==> config.mk <==
export PLATFORM = ihp-sg13g2
export DESIGN_NAME = value_stepper
export DESIGN_NICKNAME = d
export VERILOG_FILES = /design/src/rtl/value_stepper_pkg.sv /design/src/rtl/value_stepper_edge_detect.sv /design/src/rtl/value_stepper.sv
export SDC_FILE = /design/constraint.sdc
export NUM_CORES = 1
export LEC_CHECK = 0
export ABC_AREA = 1
export BUFFER_PORTS_ARGS = -buffer_cell sg13g2_buf_2
export CORE_AREA = 17 17 80 83
export DETAILED_ROUTE_END_ITERATION = 8
export DIE_AREA = 0 0 97 100
export PLACE_DENSITY = 0.78
export SYNTH_ARGS = -nofsm -noshare
export SYNTH_HDL_FRONTEND = slang
export SYNTH_SLANG_ARGS = --single-unit
==> constraint.sdc <==
create_clock -name clk -period 1.29 [get_ports clk]
set_input_delay 0.258 -clock clk [delete_from_list [all_inputs] [get_ports clk]]
set_output_delay 0.258 -clock clk [all_outputs]
set_load 0.01 [all_outputs]
==> src/rtl/value_stepper_pkg.sv <==
// Shared types for the value stepper: repeat-FSM states, step direction and a
// small elaboration-time helper.
package value_stepper_pkg;

    typedef enum logic [1:0] {
        S_IDLE   = 2'd0,
        S_DELAY  = 2'd1,
        S_REPEAT = 2'd2
    } rep_state_t;

    typedef enum logic {
        DIR_UP = 1'b0,
        DIR_DN = 1'b1
    } dir_t;

    function automatic int max2(input int a, input int b);
        return (a > b) ? a : b;
    endfunction

endpackage

==> src/rtl/value_stepper_edge_detect.sv <==
// Tick-gated edge detector; RISING selects which transition of level is reported.
module edge_detect
    import value_stepper_pkg::*;
#(
    parameter bit RISING = 1'b1
) (
    input  logic clk,
    input  logic rst_n,
    input  logic ena,
    input  logic level,
    output logic pulse
);

    logic prev_r;

    // Level history only advances on ticks so edges are seen at tick resolution.
    always_ff @(posedge clk or negedge rst_n) begin
        if (!rst_n) begin
            prev_r <= 1'b0;
        end else if (ena) begin
            prev_r <= level;
        end else begin
            prev_r <= prev_r;
        end
    end

    assign pulse = ena & (RISING ? (level & ~prev_r) : (prev_r & ~level));

endmodule

==> src/rtl/value_stepper.sv <==
// Bounded up/down value driven by debounced inc/dec levels, with load,
// saturate-or-wrap limits and hold-to-auto-repeat.
module value_stepper
    import value_stepper_pkg::*;
#(
    parameter int MIN_VAL          = 0,
    parameter int MAX_VAL          = 11,
    parameter int DEFAULT_VAL      = 9,
    parameter int WRAP             = 0,
    parameter int CHANGE_ON_RISING = 1,
    parameter int REPEAT_EN        = 1,
    parameter int REPEAT_DELAY     = 8,
    parameter int REPEAT_PERIOD    = 2,
    localparam int VAL_W           = max2(1, $clog2(MAX_VAL + 1))
) (
    input  logic             clk,
    input  logic             rst_n,
    input  logic             ena,
    input  logic             inc,
    input  logic             dec,
    input  logic             load,
    input  logic [VAL_W-1:0] load_val,
    output logic [VAL_W-1:0] value,
    output logic             at_min,
    output logic             at_max,
    output logic             changed
);

    localparam int CNT_W = $clog2(max2(REPEAT_DELAY, REPEAT_PERIOD) + 1);
    localparam logic REP_ON = (REPEAT_EN != 0) && (CHANGE_ON_RISING != 0);
    localparam logic [VAL_W-1:0] MIN_V = VAL_W'(MIN_VAL);
    localparam logic [VAL_W-1:0] MAX_V = VAL_W'(MAX_VAL);
    localparam logic [VAL_W-1:0] DEF_V = VAL_W'(DEFAULT_VAL);

    logic             inc_pulse_s, dec_pulse_s;
    logic             up_s, dn_s, both_s, held_s, abort_s, rep_hit_s, accept_s, step_en_s;
    dir_t             step_dir_s;
    logic [VAL_W-1:0] next_val_s, load_clamped_s;

    logic [VAL_W-1:0] value_r;
    logic             changed_r;
    rep_state_t       state_r;
    dir_t             dir_r;
    logic [CNT_W-1:0] cnt_r;

    // One step in direction d, evaluated one bit wider so +1 at the top cannot overflow.
    function automatic logic [VAL_W-1:0] step_val(input logic [VAL_W-1:0] v, input dir_t d);
        logic [VAL_W:0] ext;
        ext = {1'b0, v};
        if (d == DIR_UP) begin
            if (int'(v) >= MAX_VAL) ext = (WRAP != 0) ? {1'b0, MIN_V} : {1'b0, MAX_V};
            else                    ext = ext + {{VAL_W{1'b0}}, 1'b1};
        end else begin
            if (int'(v) <= MIN_VAL) ext = (WRAP != 0) ? {1'b0, MAX_V} : {1'b0, MIN_V};
            else                    ext = ext - {{VAL_W{1'b0}}, 1'b1};
        end
        return ext[VAL_W-1:0];
    endfunction

    function automatic logic [VAL_W-1:0] clamp_val(input logic [VAL_W-1:0] v);
        if (int'(v) < MIN_VAL)      return MIN_V;
        else if (int'(v) > MAX_VAL) return MAX_V;
        else                        return v;
    endfunction

    edge_detect #(.RISING(CHANGE_ON_RISING != 0)) u_inc_edge (
        .clk(clk), .rst_n(rst_n), .ena(ena), .level(inc), .pulse(inc_pulse_s)
    );

    edge_detect #(.RISING(CHANGE_ON_RISING != 0)) u_dec_edge (
        .clk(clk), .rst_n(rst_n), .ena(ena), .level(dec), .pulse(dec_pulse_s)
    );

    // Decide whether this tick steps, and in which direction (edge or repeat).
    always_comb begin
        up_s    = inc_pulse_s & ~dec_pulse_s;
        dn_s    = dec_pulse_s & ~inc_pulse_s;
        both_s  = inc & dec;
        held_s  = (dir_r == DIR_UP) ? inc : dec;
        abort_s = both_s | ~held_s;
        if (state_r == S_DELAY) begin
            rep_hit_s = (int'(cnt_r) == REPEAT_DELAY);
        end else if (state_r == S_REPEAT) begin
            rep_hit_s = (int'(cnt_r) == REPEAT_PERIOD);
        end else begin
            rep_hit_s = 1'b0;
        end
        // A fresh edge is honoured when idle, or when the held level was released (not both-high).
        accept_s = (up_s | dn_s) & ((state_r == S_IDLE) | (abort_s & ~both_s));
        if (accept_s) begin
            step_en_s  = 1'b1;
            step_dir_s = up_s ? DIR_UP : DIR_DN;
        end else if ((state_r != S_IDLE) && !abort_s) begin
            step_en_s  = rep_hit_s;
            step_dir_s = dir_r;
        end else begin
            step_en_s  = 1'b0;
            step_dir_s = DIR_UP;
        end
        next_val_s     = step_en_s ? step_val(value_r, step_dir_s) : value_r;
        load_clamped_s = clamp_val(load_val);
    end

    // Value, change pulse and repeat FSM; everything except changed freezes between ticks.
    always_ff @(posedge clk or negedge rst_n) begin
        if (!rst_n) begin
            value_r   <= DEF_V;
            changed_r <= 1'b0;
            state_r   <= S_IDLE;
            dir_r     <= DIR_UP;
            cnt_r     <= {CNT_W{1'b0}};
        end else if (ena) begin
            if (load) begin
                value_r   <= load_clamped_s;
                changed_r <= (load_clamped_s != value_r);
                state_r   <= S_IDLE;
                cnt_r     <= {CNT_W{1'b0}};
            end else begin
                value_r   <= next_val_s;
                changed_r <= (next_val_s != value_r);
                if (accept_s && REP_ON) begin
                    state_r <= S_DELAY;
                    dir_r   <= step_dir_s;
                    cnt_r   <= CNT_W'(1);
                end else begin
                    case (state_r)
                        S_IDLE: begin
                            cnt_r <= {CNT_W{1'b0}};
                        end
                        S_DELAY, S_REPEAT: begin
                            if (abort_s) begin
                                state_r <= S_IDLE;
                                cnt_r   <= {CNT_W{1'b0}};
                            end else if (rep_hit_s) begin
                                state_r <= S_REPEAT;
                                cnt_r   <= CNT_W'(1);
                            end else begin
                                cnt_r <= cnt_r + CNT_W'(1);
                            end
                        end
                        default: begin
                            state_r <= S_IDLE;
                            cnt_r   <= {CNT_W{1'b0}};
                        end
                    endcase
                end
            end
        end else begin
            changed_r <= 1'b0;
        end
    end

    assign value   = value_r;
    assign changed = changed_r;
    assign at_min  = (value_r == MIN_V);
    assign at_max  = (value_r == MAX_V);

endmodule

==> ihp-sg13g2_excerpts/config.mk <==
# Excerpt of ihp-sg13g2/config.mk
# The design's config.mk overrides what is set with ?=.
export DONT_USE_CELLS += \
sg13g2_lgcp_1 \
sg13g2_sighold \
sg13g2_slgcp_1 \
sg13g2_dfrbp_2
export IO_PLACER_V ?= Metal2
export IO_PLACER_H ?= Metal3
export CORE_MARGIN ?= 17.5
export PLACE_DENSITY ?= 0.65
export MIN_ROUTING_LAYER    ?= Metal2
export MAX_ROUTING_LAYER    ?= Metal5
==> ihp-sg13g2_excerpts/tech.lef <==
# Excerpt of ihp-sg13g2/lef/sg13g2_tech.lef
LAYER Metal2
  TYPE ROUTING ;
  DIRECTION VERTICAL ;
  PITCH 0.48 ;
  WIDTH 0.20 ;
END Metal2
LAYER Metal3
  TYPE ROUTING ;
  DIRECTION HORIZONTAL ;
  PITCH 0.42 ;
  WIDTH 0.20 ;
END Metal3
LAYER Metal4
  TYPE ROUTING ;
  DIRECTION VERTICAL ;
  PITCH 0.48 ;
  WIDTH 0.20 ;
END Metal4
LAYER Metal5
  TYPE ROUTING ;
  DIRECTION HORIZONTAL ;
  PITCH 0.42 ;
  WIDTH 0.20 ;
END Metal5
# Excerpt of ihp-sg13g2/lef/sg13g2_stdcell.lef
SITE CoreSite
  CLASS CORE ;
  SIZE 0.48 BY 3.78 ;
END CoreSite
==> ihp-sg13g2_excerpts/setRC.tcl <==
# Excerpt of ihp-sg13g2/setRC.tcl
# kohm/um and pF/um, for estimates until the routed wires are extracted.
set_layer_rc -layer Metal2 -resistance 2.53519E-03 -capacitance 1.69121E-04
set_layer_rc -layer Metal3 -resistance 1.54329E-03 -capacitance 1.82832E-04
set_layer_rc -layer Metal4 -resistance 6.31424E-04 -capacitance 1.66454E-04
set_layer_rc -layer Metal5 -resistance 6.84051E-04 -capacitance 8.57431E-05
set_wire_rc -signal -resistance 2.07259E-03 -capacitance 1.73072E-04
set_wire_rc -clock -resistance 2.48603E-03 -capacitance 1.44812E-04
==> ihp-sg13g2_excerpts/cells.lib <==
/* Parts of the Liberty data used for synthesis and timing (excerpt, values as in the source).
   Cells: for some kinds of gate, the type with the most instances after synthesis (run 1). It also
   covers part of the worst setup path after layout (run 1). Some of that path's arcs have their
   delay table, with only the index points near the path's slews and loads. Further tables are
   examples, with their first few index points only. Everything else is left out. */
/* ihp-sg13g2/lib/sg13g2_stdcell_typ_1p20V_25C.lib */
library (sg13g2_stdcell_typ_1p20V_25C) {
  delay_model : table_lookup;
  capacitive_load_unit (1,pf);
  leakage_power_unit : "1pW";
  time_unit : "1ns";
  voltage_unit : "1V";
  nom_temperature : 25;
  nom_voltage : 1.2;
  operating_conditions (sg13g2_stdcell_typ_1p20V_25C) {
    process : 1;
    temperature : 25;
    voltage : 1.2;
  }
  lu_table_template (TIMING_DELAY_7x7ds1) {
    variable_1 : input_net_transition;
    variable_2 : total_output_net_capacitance;
  }
  power_lut_template (passive_POWER_7x1ds1) {
    variable_1 : input_transition_time;
  }
  cell (sg13g2_a21oi_1) {
    area : 9.072;
    pin (Y) {
      direction : "output";
      function : "!((A1*A2)+B1)";
      max_capacitance : 0.3;
      timing () {
        related_pin : "A1";
        timing_sense : negative_unate;
        timing_type : combinational;
        cell_rise (TIMING_DELAY_7x7ds1) {
          index_1 ("0.0186, 0.0966, 0.174");
          index_2 ("0.001, 0.0234, 0.039");
          values ( \
            "0.0469102, 0.178703, 0.268736", \
            "0.0726478, 0.211162, 0.301619", \
            "0.0867366, 0.238452, 0.33006" \
          );
        }
      }
    }
    pin (A1) {
      direction : "input";
      capacitance : 0.00301392;
    }
    pin (A2) {
      direction : "input";
      capacitance : 0.00304949;
    }
    pin (B1) {
      direction : "input";
      capacitance : 0.00287829;
    }
  }
  cell (sg13g2_dfrbpq_1) {
    area : 48.9888;
    cell_leakage_power : 510.516;
    pin (Q) {
      direction : "output";
      function : "IQ";
      max_capacitance : 0.3;
    }
    pin (CLK) {
      direction : "input";
      capacitance : 0.00276968;
      internal_power () {
        rise_power (passive_POWER_7x1ds1) {
          index_1 ("0.0186, 0.0966");
          values ( \
            "0.0110468, 0.0106605" \
          );
        }
      }
    }
    pin (D) {
      direction : "input";
      capacitance : 0.00141962;
    }
    pin (RESET_B) {
      direction : "input";
      capacitance : 0.00508666;
    }
    ff (IQ,IQN) {
      clear : "RESET_B'";
      clocked_on : "CLK";
      next_state : "D";
    }
  }
  cell (sg13g2_dfrbpq_2) {
    area : 50.8032;
    pin (Q) {
      direction : "output";
      function : "IQ";
      max_capacitance : 0.6;
      timing () {
        related_pin : "CLK";
        timing_sense : non_unate;
        timing_type : rising_edge;
        cell_fall (TIMING_DELAY_7x7ds1) {
          index_1 ("0.0186, 0.0966");
          index_2 ("0.001, 0.0468");
          values ( \
            "0.166796, 0.229169", \
            "0.204373, 0.266674" \
          );
        }
      }
    }
    pin (CLK) {
      direction : "input";
      capacitance : 0.00277906;
    }
    pin (D) {
      direction : "input";
      capacitance : 0.00142328;
    }
    pin (RESET_B) {
      direction : "input";
      capacitance : 0.00513072;
    }
    ff (IQ,IQN) {
      clear : "RESET_B'";
      clocked_on : "CLK";
      next_state : "D";
    }
  }
  cell (sg13g2_inv_1) {
    area : 5.4432;
    cell_leakage_power : 63.0032;
    pin (Y) {
      direction : "output";
      function : "!(A)";
      max_capacitance : 0.3;
    }
    pin (A) {
      direction : "input";
      capacitance : 0.00286745;
    }
  }
  cell (sg13g2_inv_2) {
    area : 7.2576;
    pin (Y) {
      direction : "output";
      function : "!(A)";
      max_capacitance : 0.6;
      timing () {
        related_pin : "A";
        timing_sense : negative_unate;
        timing_type : combinational;
        cell_fall (TIMING_DELAY_7x7ds1) {
          index_1 ("0.0186, 0.0966");
          index_2 ("0.001, 0.0468");
          values ( \
            "0.0173028, 0.0716669", \
            "0.0342181, 0.117249" \
          );
        }
      }
    }
    pin (A) {
      direction : "input";
      capacitance : 0.00567488;
    }
  }
  cell (sg13g2_nand2_1) {
    area : 7.2576;
    cell_leakage_power : 81.2456;
    pin (Y) {
      direction : "output";
      function : "!(A*B)";
      max_capacitance : 0.3;
      timing () {
        related_pin : "A";
        timing_sense : negative_unate;
        timing_type : combinational;
        cell_fall (TIMING_DELAY_7x7ds1) {
          index_1 ("0.0186, 0.0966, 0.174");
          index_2 ("0.001, 0.0234");
          values ( \
            "0.0301493, 0.124142", \
            "0.0529312, 0.165599", \
            "0.0657727, 0.201198" \
          );
        }
      }
    }
    pin (A) {
      direction : "input";
      capacitance : 0.00288593;
    }
    pin (B) {
      direction : "input";
      capacitance : 0.00297812;
    }
  }
  cell (sg13g2_o21ai_1) {
    area : 9.072;
    cell_leakage_power : 126.64;
    pin (Y) {
      direction : "output";
      function : "!((A1+A2)*B1)";
      max_capacitance : 0.3;
    }
    pin (A1) {
      direction : "input";
      capacitance : 0.00337155;
    }
    pin (A2) {
      direction : "input";
      capacitance : 0.0033406;
    }
    pin (B1) {
      direction : "input";
      capacitance : 0.00320963;
    }
  }
}
# Cells and area after synthesis (run 1), for the excerpt's cell types

Instances and area:

| cell type        | number | total area (µm²) |
|---|---|---|
| nand2_1          | 44     | 319.3 |
| inv_1            | 18     | 98.0 |
| o21ai_1          | 15     | 136.1 |
| dfrbpq_1         | 14     | 685.8 |
| a21oi_1          | 10     | 90.7 |
| inv_2            | 5      | 36.3 |
| other types (17) | 55     | 549.7 |
| all cells        | 161    | 1916.0 |

# Cell delays on the worst setup path of the routed design (run 1)

Extracted parasitics: loads include the wires, and delays are computed at the effective capacitance, not at the whole load.

Kind: register to register
Clock arrival at the launching flip-flop: 0.1687 ns

Arcs:

| cell type | pins     | transitions  | wire delay to the input (ns) | input slew (ns) | fanout | output load (pF) | arc delay (ns) |
|---|---|---|---|---|---|---|---|
| dfrbpq_2  | CLK -> Q | rise -> fall | 0.0000                       | 0.0684          | 5      | 0.0218           | 0.2189 |
| nor2_1    | A -> Y   | fall -> rise | 0.0003                       | 0.0460          | 2      | 0.0094           | 0.1000 |
| nand3_1   | B -> Y   | rise -> fall | 0.0001                       | 0.0973          | 1      | 0.0067           | 0.1163 |
| nand2_2   | B -> Y   | fall -> rise | 0.0001                       | 0.0835          | 2      | 0.0102           | 0.0611 |
| nand3_1   | A -> Y   | rise -> fall | 0.0001                       | 0.0447          | 1      | 0.0100           | 0.1086 |
| nand2_2   | B -> Y   | fall -> rise | 0.0002                       | 0.1049          | 6      | 0.0324           | 0.1094 |
| inv_2     | A -> Y   | rise -> fall | 0.0007                       | 0.0902          | 3      | 0.0130           | 0.0539 |
| a21oi_1   | A1 -> Y  | fall -> rise | 0.0000                       | 0.0369          | 1      | 0.0076           | 0.0925 |
| nand2_2   | B -> Y   | rise -> fall | 0.0001                       | 0.0938          | 2      | 0.0118           | 0.0830 |
| nand2_2   | A -> Y   | fall -> rise | 0.0001                       | 0.0521          | 2      | 0.0065           | 0.0376 |
| nand2_1   | A -> Y   | rise -> fall | 0.0000                       | 0.0365          | 1      | 0.0041           | 0.0488 |
| nand2_1   | A -> Y   | fall -> rise | 0.0000                       | 0.0398          | 1      | 0.0048           | 0.0403 |
| nand2_1   | A -> Y   | rise -> fall | 0.0000                       | 0.0414          | 1      | 0.0066           | 0.0619 |
| nor2_2    | A -> Y   | fall -> rise | 0.0001                       | 0.0516          | 1      | 0.0036           | 0.0575 |
| nor2b_1   | A -> Y   | rise -> fall | 0.0000                       | 0.0374          | 1      | 0.0038           | 0.0343 |

Data arrival time: 1.3946 ns
Required time: 1.3556 ns
Path slack: -0.0391 ns

==> results of run 1 <==
-- synth_stat cells, types with 2 or more instances --
cell	n	share of area, %
o21ai_1	15	7.1
dfrbpq_1	14	36
and2_1	2	0.95
inv_1	18	5.1
nand2_1	44	17
nand2_2	11	6.3
inv_2	5	1.9
nor2_1	12	4.5
nor2b_1	2	0.95
xnor2_1	3	2.3
nor3_1	4	1.9
nand3_1	10	4.7
nor2_2	2	1.1
a21oi_1	10	4.7
-- metrics by stage --
| stage | setup TNS, ns | util [%] |
|---|---|---|
| final | -0.0499 | 63.0 |
| after global routing | -0.587 | 63.0 |
| after CTS | 0 | 59.9 |
| after detailed placement | -0.216 | 58.3 |
| after global placement | -0.0639 | 58.3 |
| after floorplan | 0 | - |
-- worst max-delay path: stages (launching register included) --
cell and delay [ns]:
dfrbpq_2 0.22, nor2_1 0.10, nand3_1 0.12, nand2_2 0.06
nand3_1 0.11, nand2_2 0.11, inv_2 0.05, a21oi_1 0.09
nand2_2 0.08, nand2_2 0.04, nand2_1 0.05, nand2_1 0.04
nand2_1 0.06, nor2_2 0.06, nor2b_1 0.03
-- logic make-up (layout without fill, tap and decap cells) --
group                     count (synthesis)  after routing
xor gates and xnor gates                  3              3
buffers and inverters                    26             77
DFF                                      14             14
and+or+nand+nor                          90             90
AOI/OAI and AO/OA                        28             28
-- what timing repair did --
| action | 4_1_cts | 5_1_grt |
|---|---|---|
| setup buffers | 3 | 8 |
| setup endpoints to repair | 1 | 5 |
| gates resized for setup | 3 | 18 |
| endpoints found under the hold margin | 0 | 0 |
| pin swaps | 0 | 10 |
-- worst min-delay path by stage --
stage          slack (ns)                       endpoint                           from  cells past startpoint
5_1_grt              0.32  u_inc_edge.prev_r$_DFFE_PN0P_                          rst_n                      1
3_3_place_gp         0.29  u_inc_edge.prev_r$_DFFE_PN0P_  u_inc_edge.prev_r$_DFFE_PN0P_                      2
6_report             0.32  u_dec_edge.prev_r$_DFFE_PN0P_                            dec                      4
2_1_floorplan        0.27  u_dec_edge.prev_r$_DFFE_PN0P_  u_dec_edge.prev_r$_DFFE_PN0P_                      2
3_5_place_dp         0.29  u_dec_edge.prev_r$_DFFE_PN0P_  u_dec_edge.prev_r$_DFFE_PN0P_                      2
4_1_cts              0.31  u_inc_edge.prev_r$_DFFE_PN0P_                            ena                      3
-- area by class of cell --
class	count	area [um^2]	share of cell area, %
clock buffers	3	27.2	1.14
inverters	24	147	6.18
multi-input cells	121	1120	46.9
flip-flops and latches	14	693	29.1
repair buffers	50	396	16.6
-- sequential cells by signal, summed over array words and instances (netlist names) --
name / count
dir_r: 1
u_dec_edge.prev_r: 1
state_r: 2
u_inc_edge.prev_r: 1
changed: 1
cnt_r: 4
value: 4
-- power groups by stage --
| stage | combinational, mW | sequential, mW | clock (mW) |
|---|---|---|---|
| after floorplan | 0.196 | 0.684 | 0 |
| after global placement | 0.294 | 0.688 | 0 |
| after detailed placement | 0.303 | 0.689 | 0 |
| after CTS | 0.308 | 0.680 | 0.136 |
| after global routing | 0.392 | 0.686 | 0.153 |
| final | 0.349 | 0.683 | 0.129 |
-- layer usage --
metal	up-vias	routed length [um]
Metal1	625	-
Metal2	530	2080
Metal3	43	1510
Metal4	0	274
Metal5	-	0
==> metrics.cfg, run 1 <==
[grt]
grt_max_degree = 9
antenna_found_initial = 0
grt_pass1_vias = 1114
grtUsageTotal_pct = 5.91
grtUsagemetal3_pct = 8.09
grt_pass1_wl_um = 6310
busiest_layer = Metal2
grt.overflow.total = 0
metal4_usage_pct = 0
grt_use_metal2_pct = 16.9

[power]
ir_worst_vdd_uv = 5690
p_clk_share_pct = 11.1
p_comb_share_pct = 30.1
switching_power_mw = 0.324
p_leak_nw = 95.6
power_frac_seq_pct = 58.8
internal_power_mw = 0.837
p_sw_share_pct = 27.9
p_per_area_nw_per_um2 = 488
finalPower_mw = 1.16

[cells_and_area]
final_cell_mix = nand2_1 (34), buf_1 (32), nand2_2 (21), buf_2 (21), inv_1 (17)
n_antenna_cell = 0
fin_nets = 224
layout_commonest_cell = nand2_1
drive_gt1_share_pct = 28.8
final_cell_area_um2 = 2380
fillCellCount = 223
area_growth_pct = 24.1
fin_cells = 212

[placed_design]
finalWeightedCongestion = 0.498
dp_cells = 198
port_buffers = 16
post_dp_cell_area_um2 = 2200
dpl.hpwl_um = 3010
dp_worst_setup_slack_ns = -0.141

[critical_path]
rr_endpoint = changed$_DFF_PN0_
r2r_setup_slack_ns = -0.04
arrival_ns = 1.39
path_max_fanout = 6
reg2reg_from = cnt_r[0]$_DFFE_PN0P_
ff2ff_path_depth = 14
required_ns = 1.36
cp-end-kind = flip-flop
crit_start = cnt_r[0]$_DFFE_PN0P_
startpoint_type = flip-flop
crit_path_end = changed$_DFF_PN0_
worst-setup-path-type = flip-flop to flip-flop

[route]
first_iter_violations = 71
antenna_left = 0
wirelength_um = 3870
vias = 1198
wl_per_cell_um = 18.3
vias_per_cell = 5.65
drt_first_pass_iters = 4
drc = 0

[timing]
slew-limit-headroom_pct = 92.4
post-route-min-period_ns = 1.33
setup_ws_ns = -0.0391
worst_pin_slew_ns = 0.191
drv_fanout = 0
skew_ns = 0.00668
hold_viol_final = 0
fin_crit_sh_pct = 103
rsz0062_at_grt = yes
whs_ns = 0.320
finalSetupViolCount = 2
max_clock_freq_mhz = 752
drv_slew = 0

[clock_tree]
clk_latency_ns = 0.18
numCtsBuffers = 3
cts_max_level = 1
clkTransAtPathRegs_ns = 0.08
cts-root-buf = buf_2
cts_sinks = 14
cts_hold_buf = 0
cts_tree = done
cts_buffer_depth = 2

[flow_run]
maxCapViolCount = 0

[floorplan]
initial_core_util_pct = 50.8
die_y_um = 100
row_count = 16
io_pins = 17
core-area_um2 = 3770
die_x_um = 97
die_area_um2 = 9700
n_tap_cell = 0

[synth]
synth_area_um2 = 1920
synth_compound_area_share_pct = 13.8
yosys-mux-area-fraction_pct = 0
synth-main-ff-cell = dfrbpq_1
synth-xor-area-share_pct = 2.27
yosysSeqAreaShare_pct = 35.8
synth_comb_area_leader = simple AND/OR/NAND/NOR gates
avgSynthCellArea_um2 = 11.9
synth_seq_cells = 14
syn-instance-count = 161
synth_warnings = 1
synth.net_count = 171
synth.distinct_cells = 23
synth_simple_gate_area_share_pct = 38.9

[outcome]
status = finished, violations left
violations = negative setup slack

[hold_path]
hp-class = input pin to flip-flop

No activity file was read; power rests on OpenSTA's default activity.
==> run 2, diff against run 1 <==
PLACE_DENSITY = 0.76   (was 0.78)
SYNTH_HIERARCHICAL = 1   (was unset)
clock period = 1.5 ns   (was 1.29 ns; I/O delays follow)
==> run 2 against run 1 <==
Against the previous run: the run now ends clean; maximum frequency grew 1.5%; die area is the same; count of clock-buffer cells in the layout is the same; sequential cell count is the same; routed wire length shrank 16%; global-route usage shrank 0.65 points; worst setup slack gained 0.23 ns; synthesized cell count is the same; non-clock buffer count shrank 29; cell count shrank 13%; hold slack lost 0.010 ns; combinational power shrank 28%; critical endpoint unchanged; largest cell class unchanged; highest routed layer unchanged.
==> metrics.cfg, run 2 <==
[outcome]
status = finished clean

[clock_tree]
clkTransAtPathRegs_ns = 0.08
ctsResizeCount = 0
post-cts-setup-buffer-count = 0
numCtsBuffers = 3
cts_tree = done
cts-root-buf = buf_2
cts_max_level = 1
cts_sinks = 14
cts_hold_buf = 0
cts_buffer_depth = 2
clk_latency_ns = 0.18

[synth]
synth_common_cells = nand2_1 (43), nand2_2 (16), nor2_1 (16)
yosysTopAreaCell = dfrbpq_1
yosysSeqAreaShare_pct = 35.5
synth.distinct_cells = 23
synth_simple_gate_area_share_pct = 47.6
synth_most_common_cell = nand2_1
synth_area_um2 = 1930
synth_compound_area_share_pct = 7.61
syn-instance-count = 161
synth_warnings = 5
synth_seq_cells = 14
synthTopCellsByArea = dfrbpq_1 (36%), nand2_1 (16%), nand2_2 (9.0%)
synth-main-ff-cell = dfrbpq_1
synth.net_count = 171
synth-xor-area-share_pct = 1.50
yosys-mux-area-fraction_pct = 0.940
avgSynthCellArea_um2 = 12.0
synth_top_cell_area_share_pct = 35.5
synth_comb_area_leader = simple AND/OR/NAND/NOR gates

[route]
antenna_left = 0
drt_first_pass_iters = 4
vias_per_cell = 5.35
wirelength_um = 3230
drc = 0
first_iter_violations = 66
vias = 984
wl_per_cell_um = 17.6

[critical_path]
crit_path_cell_trace = inv_4, nand2_2, nand4_1, nand2_2, inv_1, nand2_1, nand3_1, nand2_1, nand2_2, xnor2_1, nand2_2, nor2_2, nor2b_2
required_ns = 1.57
max_stage_delay_ns = 0.27
arrival_ns = 1.38
startpoint_type = flip-flop
path_buf_inv = 2
path_delay_family = simple AND/OR/NAND/NOR gates
cp-end-kind = flip-flop
path_max_fanout = 6
crit_slowest_cell = dfrbpq_1
critPathMostFrequentCell = nand2_2
worst-setup-path-type = flip-flop to flip-flop

[timing]
max_clock_freq_mhz = 764
rsz0062_at_grt = no
whs_ns = 0.309
fin_crit_sh_pct = 87.3
slew-limit-headroom_pct = 91.1
skew_ns = 0.00596
hold_viol_final = 0
post-route-min-period_ns = 1.31
drv_slew = 0
drv_fanout = 0
finalSetupViolCount = 0
tns_ns = 0
worst_pin_slew_ns = 0.223

[floorplan]
io_pins = 17
n_tap_cell = 0
core-area_um2 = 3770
row_count = 16
die_y_um = 100
initial_core_util_pct = 51.2
die_x_um = 97
die_area_um2 = 9700

[cells_and_area]
drive_gt1_share_pct = 26.1
area_growth_pct = 10.4
n_antenna_cell = 0
fillCellCount = 221
layout_commonest_cell = nand2_1
fin_nets = 196
final_cell_mix = nand2_1 (43), buf_2 (19), nor2_1 (16), nand2_2 (16), dfrbpq_1 (14)
fin_cells = 184

[power]
p_clk_share_pct = 12.1
ir_worst_vdd_uv = 5170
p_sw_share_pct = 26.9
switching_power_mw = 0.256
p_comb_share_pct = 26.5
p_leak_nw = 111
internal_power_mw = 0.695
finalPower_mw = 0.951
p_per_area_nw_per_um2 = 446
power_frac_seq_pct = 61.4

[grt]
grt_max_degree = 9
antenna_found_initial = 0
grtUsageTotal_pct = 5.26
grt_pass1_vias = 1044
grt_pass1_wl_um = 5730
grt.overflow.total = 0

[placed_design]
dp_cells = 181
dpl.hpwl_um = 2670
port_buffers = 16
finalWeightedCongestion = 0.489

[hold_path]
hp-class = input pin to flip-flop

[flow_run]
maxCapViolCount = 0

-- run 2: cell count changes in the layout (fill, tap and decap cells not counted), sizes merged, moves of 3 or more --
| cell | before | now |
|---|---|---|
| buf | 53 | 24 |
| nand2 | 55 | 59 |
| nand3 | 10 | 13 |
| nor2b | 2 | 6 |
| nor2 | 14 | 19 |
| inv | 24 | 20 |
| o21ai | 15 | 6 |
-- run 2: final timing paths --
path,from,endpoint,slack [ns],cells after the start
max,state_r[0]$_DFFE_PN0P_,changed$_DFF_PN0_,0.19,13
min,ena,u_dec_edge/prev_r$_DFFE_PN0P_,0.31,3
max reg2reg,state_r[0]$_DFFE_PN0P_,changed$_DFF_PN0_,0.19,13
min reg2reg,u_dec_edge/prev_r$_DFFE_PN0P_,u_dec_edge/prev_r$_DFFE_PN0P_,0.32,2
max in group asynchronous,rst_n,state_r[1]$_DFFE_PN0P_,0.84,2
min in group asynchronous,rst_n,value[2]$_DFFE_PN0P_,0.36,1
-- run 2: logic make-up after synthesis --
group	count (synthesis)
AO/OA/AOI/OAI	16
XOR/XNOR	2
buffers and inverters	21
flip-flops	14
multiplexers	1
AND/OR/NAND/NOR	107
-- run 2: worst reg2reg max path, stage delays in order (launching register included) --
cell and delay (ns):
dfrbpq_1 0.27, inv_4 0.04, nand2_2 0.06, nand4_1 0.18, nand2_2 0.11, inv_1 0.06, nand2_1 0.04, nand3_1 0.07
nand2_1 0.06, nand2_2 0.06, xnor2_1 0.10, nand2_2 0.07, nor2_2 0.06, nor2b_2 0.03
-- run 2: cell type report --
cell class | instances | area [um^2] | share of cell area [%]
multi-input combinational | 126 | 1110 | 52.2
inverter | 20 | 125 | 5.87
sequential | 14 | 686 | 32.2
timing repair buffer | 21 | 181 | 8.51
clock buffer | 3 | 27.2 | 1.28
-- run 2: power by group through the flow --
stage	sequential, mW	clock [mW]	combinational, mW
floorplan	0.592	0	0.178
finish	0.584	0.115	0.252
global route	0.588	0.135	0.290
detailed placement	0.596	0	0.251
global placement	0.594	0	0.247
CTS	0.584	0.120	0.253
-- run 2: metrics by stage --
step | setup WS, ns | util (%) | cell area [um^2]
after floorplan | 0.224 | - | 1930
final | 0.191 | 56.5 | 2130
after CTS | 0.181 | 56.5 | 2130
after global routing | 0.0103 | 56.5 | 2130
after global placement | 0.0416 | 55.8 | 2100
after detailed placement | 0.0221 | 55.8 | 2100
-- run 2: metal layers --
metal,track usage (%),wire length [um],share of wire (%)
Metal2,14.1,1820,56
Metal3,7.86,1360,42
Metal4,0,51,1.6
Metal5,0,0,0
==> run 3, diff against run 2 <==
CORE_AREA = unset   (was 17 17 80 83)
CORE_MARGIN = 17   (was unset)
CORE_UTILIZATION = 45   (was unset)
DIE_AREA = unset   (was 0 0 97 100)
PLACE_DENSITY = 0.7   (was 0.76)
==> run 3 against run 2 <==
Against the previous run: power shrank 0.11%; global-route usage shrank 0.096 points; sequential share of layout area is the same; design area is the same; critical path type is now input pin to flip-flop.
==> metrics.cfg, run 3 (synthesized netlist as in run 2, its figures left out) <==
[outcome]
status = finished clean

[timing]
drv_slew = 0
rsz0062_at_grt = no
drv_fanout = 0
tns_ns = 0
hold_viol_final = 0
max_clock_freq_mhz = 768
fin_crit_sh_pct = 86.8
whs_ns = 0.313
slew-limit-headroom_pct = 90.3
worst_pin_slew_ns = 0.243
finalSetupViolCount = 0
post-route-min-period_ns = 1.30
skew_ns = 0.00678

[critical_path]
cp-end-kind = flip-flop
arrival_ns = 1.37
required_ns = 1.57
worst-setup-path-type = input pin to flip-flop
path_max_fanout = 6
ff2ff_path_depth = 13
startpoint_type = input pin

[grt]
grt_pass1_wl_um = 5770
grt_pass1_vias = 1039
grt.overflow.total = 0
antenna_found_initial = 0
grtUsageTotal_pct = 5.16
grt_max_degree = 9

[placed_design]
dpl.hpwl_um = 2770
finalWeightedCongestion = 0.479
post_dp_cell_area_um2 = 2100
port_buffers = 16

[clock_tree]
ctsResizeCount = 0
cts_hold_buf = 0
post-cts-setup-buffer-count = 0
cts-root-buf = buf_2
numCtsBuffers = 3
cts_sinks = 14
cts_max_level = 1
cts_tree = done
clk_latency_ns = 0.17
cts_buffer_depth = 2
clkTransAtPathRegs_ns = 0.08

[floorplan]
io_pins = 17
initial_core_util_pct = 49.3
row_count = 16
n_tap_cell = 0
die_x_um = 99.5
die_y_um = 99.5
core-area_um2 = 3920
die_area_um2 = 9900

[route]
drt-metal2-wl_um = 1820
wirelength_um = 3280
drc = 0
wl_metal3_um = 1420
vias = 1003
antenna_left = 0
wl_per_cell_um = 17.8
first_iter_violations = 45
vias_per_cell = 5.45
drt_first_pass_iters = 4
wl_metal4_um = 47

[power]
p_per_area_nw_per_um2 = 446
p_leak_nw = 113
ir_worst_vdd_uv = 7240

[cells_and_area]
final_cell_area_um2 = 2130
final_util_pct = 54.4
fillCellCount = 263
layout_commonest_cell = nand2_1
drive_gt1_share_pct = 26.1
final_cell_mix = nand2_1 (43), buf_2 (19), nor2_1 (16), nand2_2 (16), dfrbpq_1 (14)
area_growth_pct = 10.4
n_antenna_cell = 0
fin_nets = 196

[flow_run]
maxCapViolCount = 0

[hold_path]
holdPathStages = 2
hp-class = flip-flop to flip-flop

[run 3: cell counts in the layout (fill, tap and decap cells not counted)]
Identical to the previous run, type by type.
[run 3: layer usage]
| layer | GRT usage [%] | vias up | share of wire [%] |
|---|---|---|---|
| Metal1 | - | 563 | - |
| Metal2 | 13.5 | 426 | 55 |
| Metal5 | 0 | - | 0 |
| Metal3 | 7.87 | 14 | 43 |
| Metal4 | 0 | 0 | 1.4 |
[run 3: per-stage QoR]
| stage | instances | total power, mW | worst slack [ns] |
|---|---|---|---|
| after floorplan | 161 | 0.770 | 0.224 |
| after global placement | 181 | 0.844 | 0.0322 |
| after detailed placement | 181 | 0.849 | 0.0124 |
| after CTS | 184 | 0.955 | 0.180 |
| after global routing | 184 | 1.01 | 0.0329 |
| final | 184 | 0.950 | 0.198 |
[run 3: cell type report]
cell class / count / area (um^2) / area share (%)
timing repair buffer: 21 / 181 / 8.51
clock buffer: 3 / 27.2 / 1.28
sequential: 14 / 686 / 32.2
multi-input combinational: 126 / 1110 / 52.2
inverter: 20 / 125 / 5.87
[run 3: worst paths after layout]
kind / from / endpoint / slack (ns)
max: dec / changed$_DFF_PN0_ / 0.20
min: u_inc_edge/prev_r$_DFFE_PN0P_ / u_inc_edge/prev_r$_DFFE_PN0P_ / 0.31
max reg2reg: state_r[0]$_DFFE_PN0P_ / changed$_DFF_PN0_ / 0.20
min reg2reg: u_inc_edge/prev_r$_DFFE_PN0P_ / u_inc_edge/prev_r$_DFFE_PN0P_ / 0.31
max in group asynchronous: rst_n / cnt_r[2]$_DFFE_PN0P_ / 0.81
min in group asynchronous: rst_n / dir_r$_DFFE_PN0P_ / 0.37
[run 3: power breakdown]
part / switching [mW] / total (mW) / internal, mW
logic: 0.150 / 0.253 / 0.102
registers: 0.0316 / 0.584 / 0.553
clock network: 0.0726 / 0.113 / 0.0404
[run 3: critical path: stages]
cell and delay [ns]:
buf_2 0.08, nand2_2 0.06, nor2_2 0.06, nor2b_1 0.13, nand2_1 0.12, nand2_2 0.08
nand2_1 0.07, nand3_1 0.05, nand3_1 0.12, nand2_1 0.07, nand2_1 0.05, nand2_1 0.05
nand2_2 0.06, nor2_2 0.05, nor2b_2 0.03
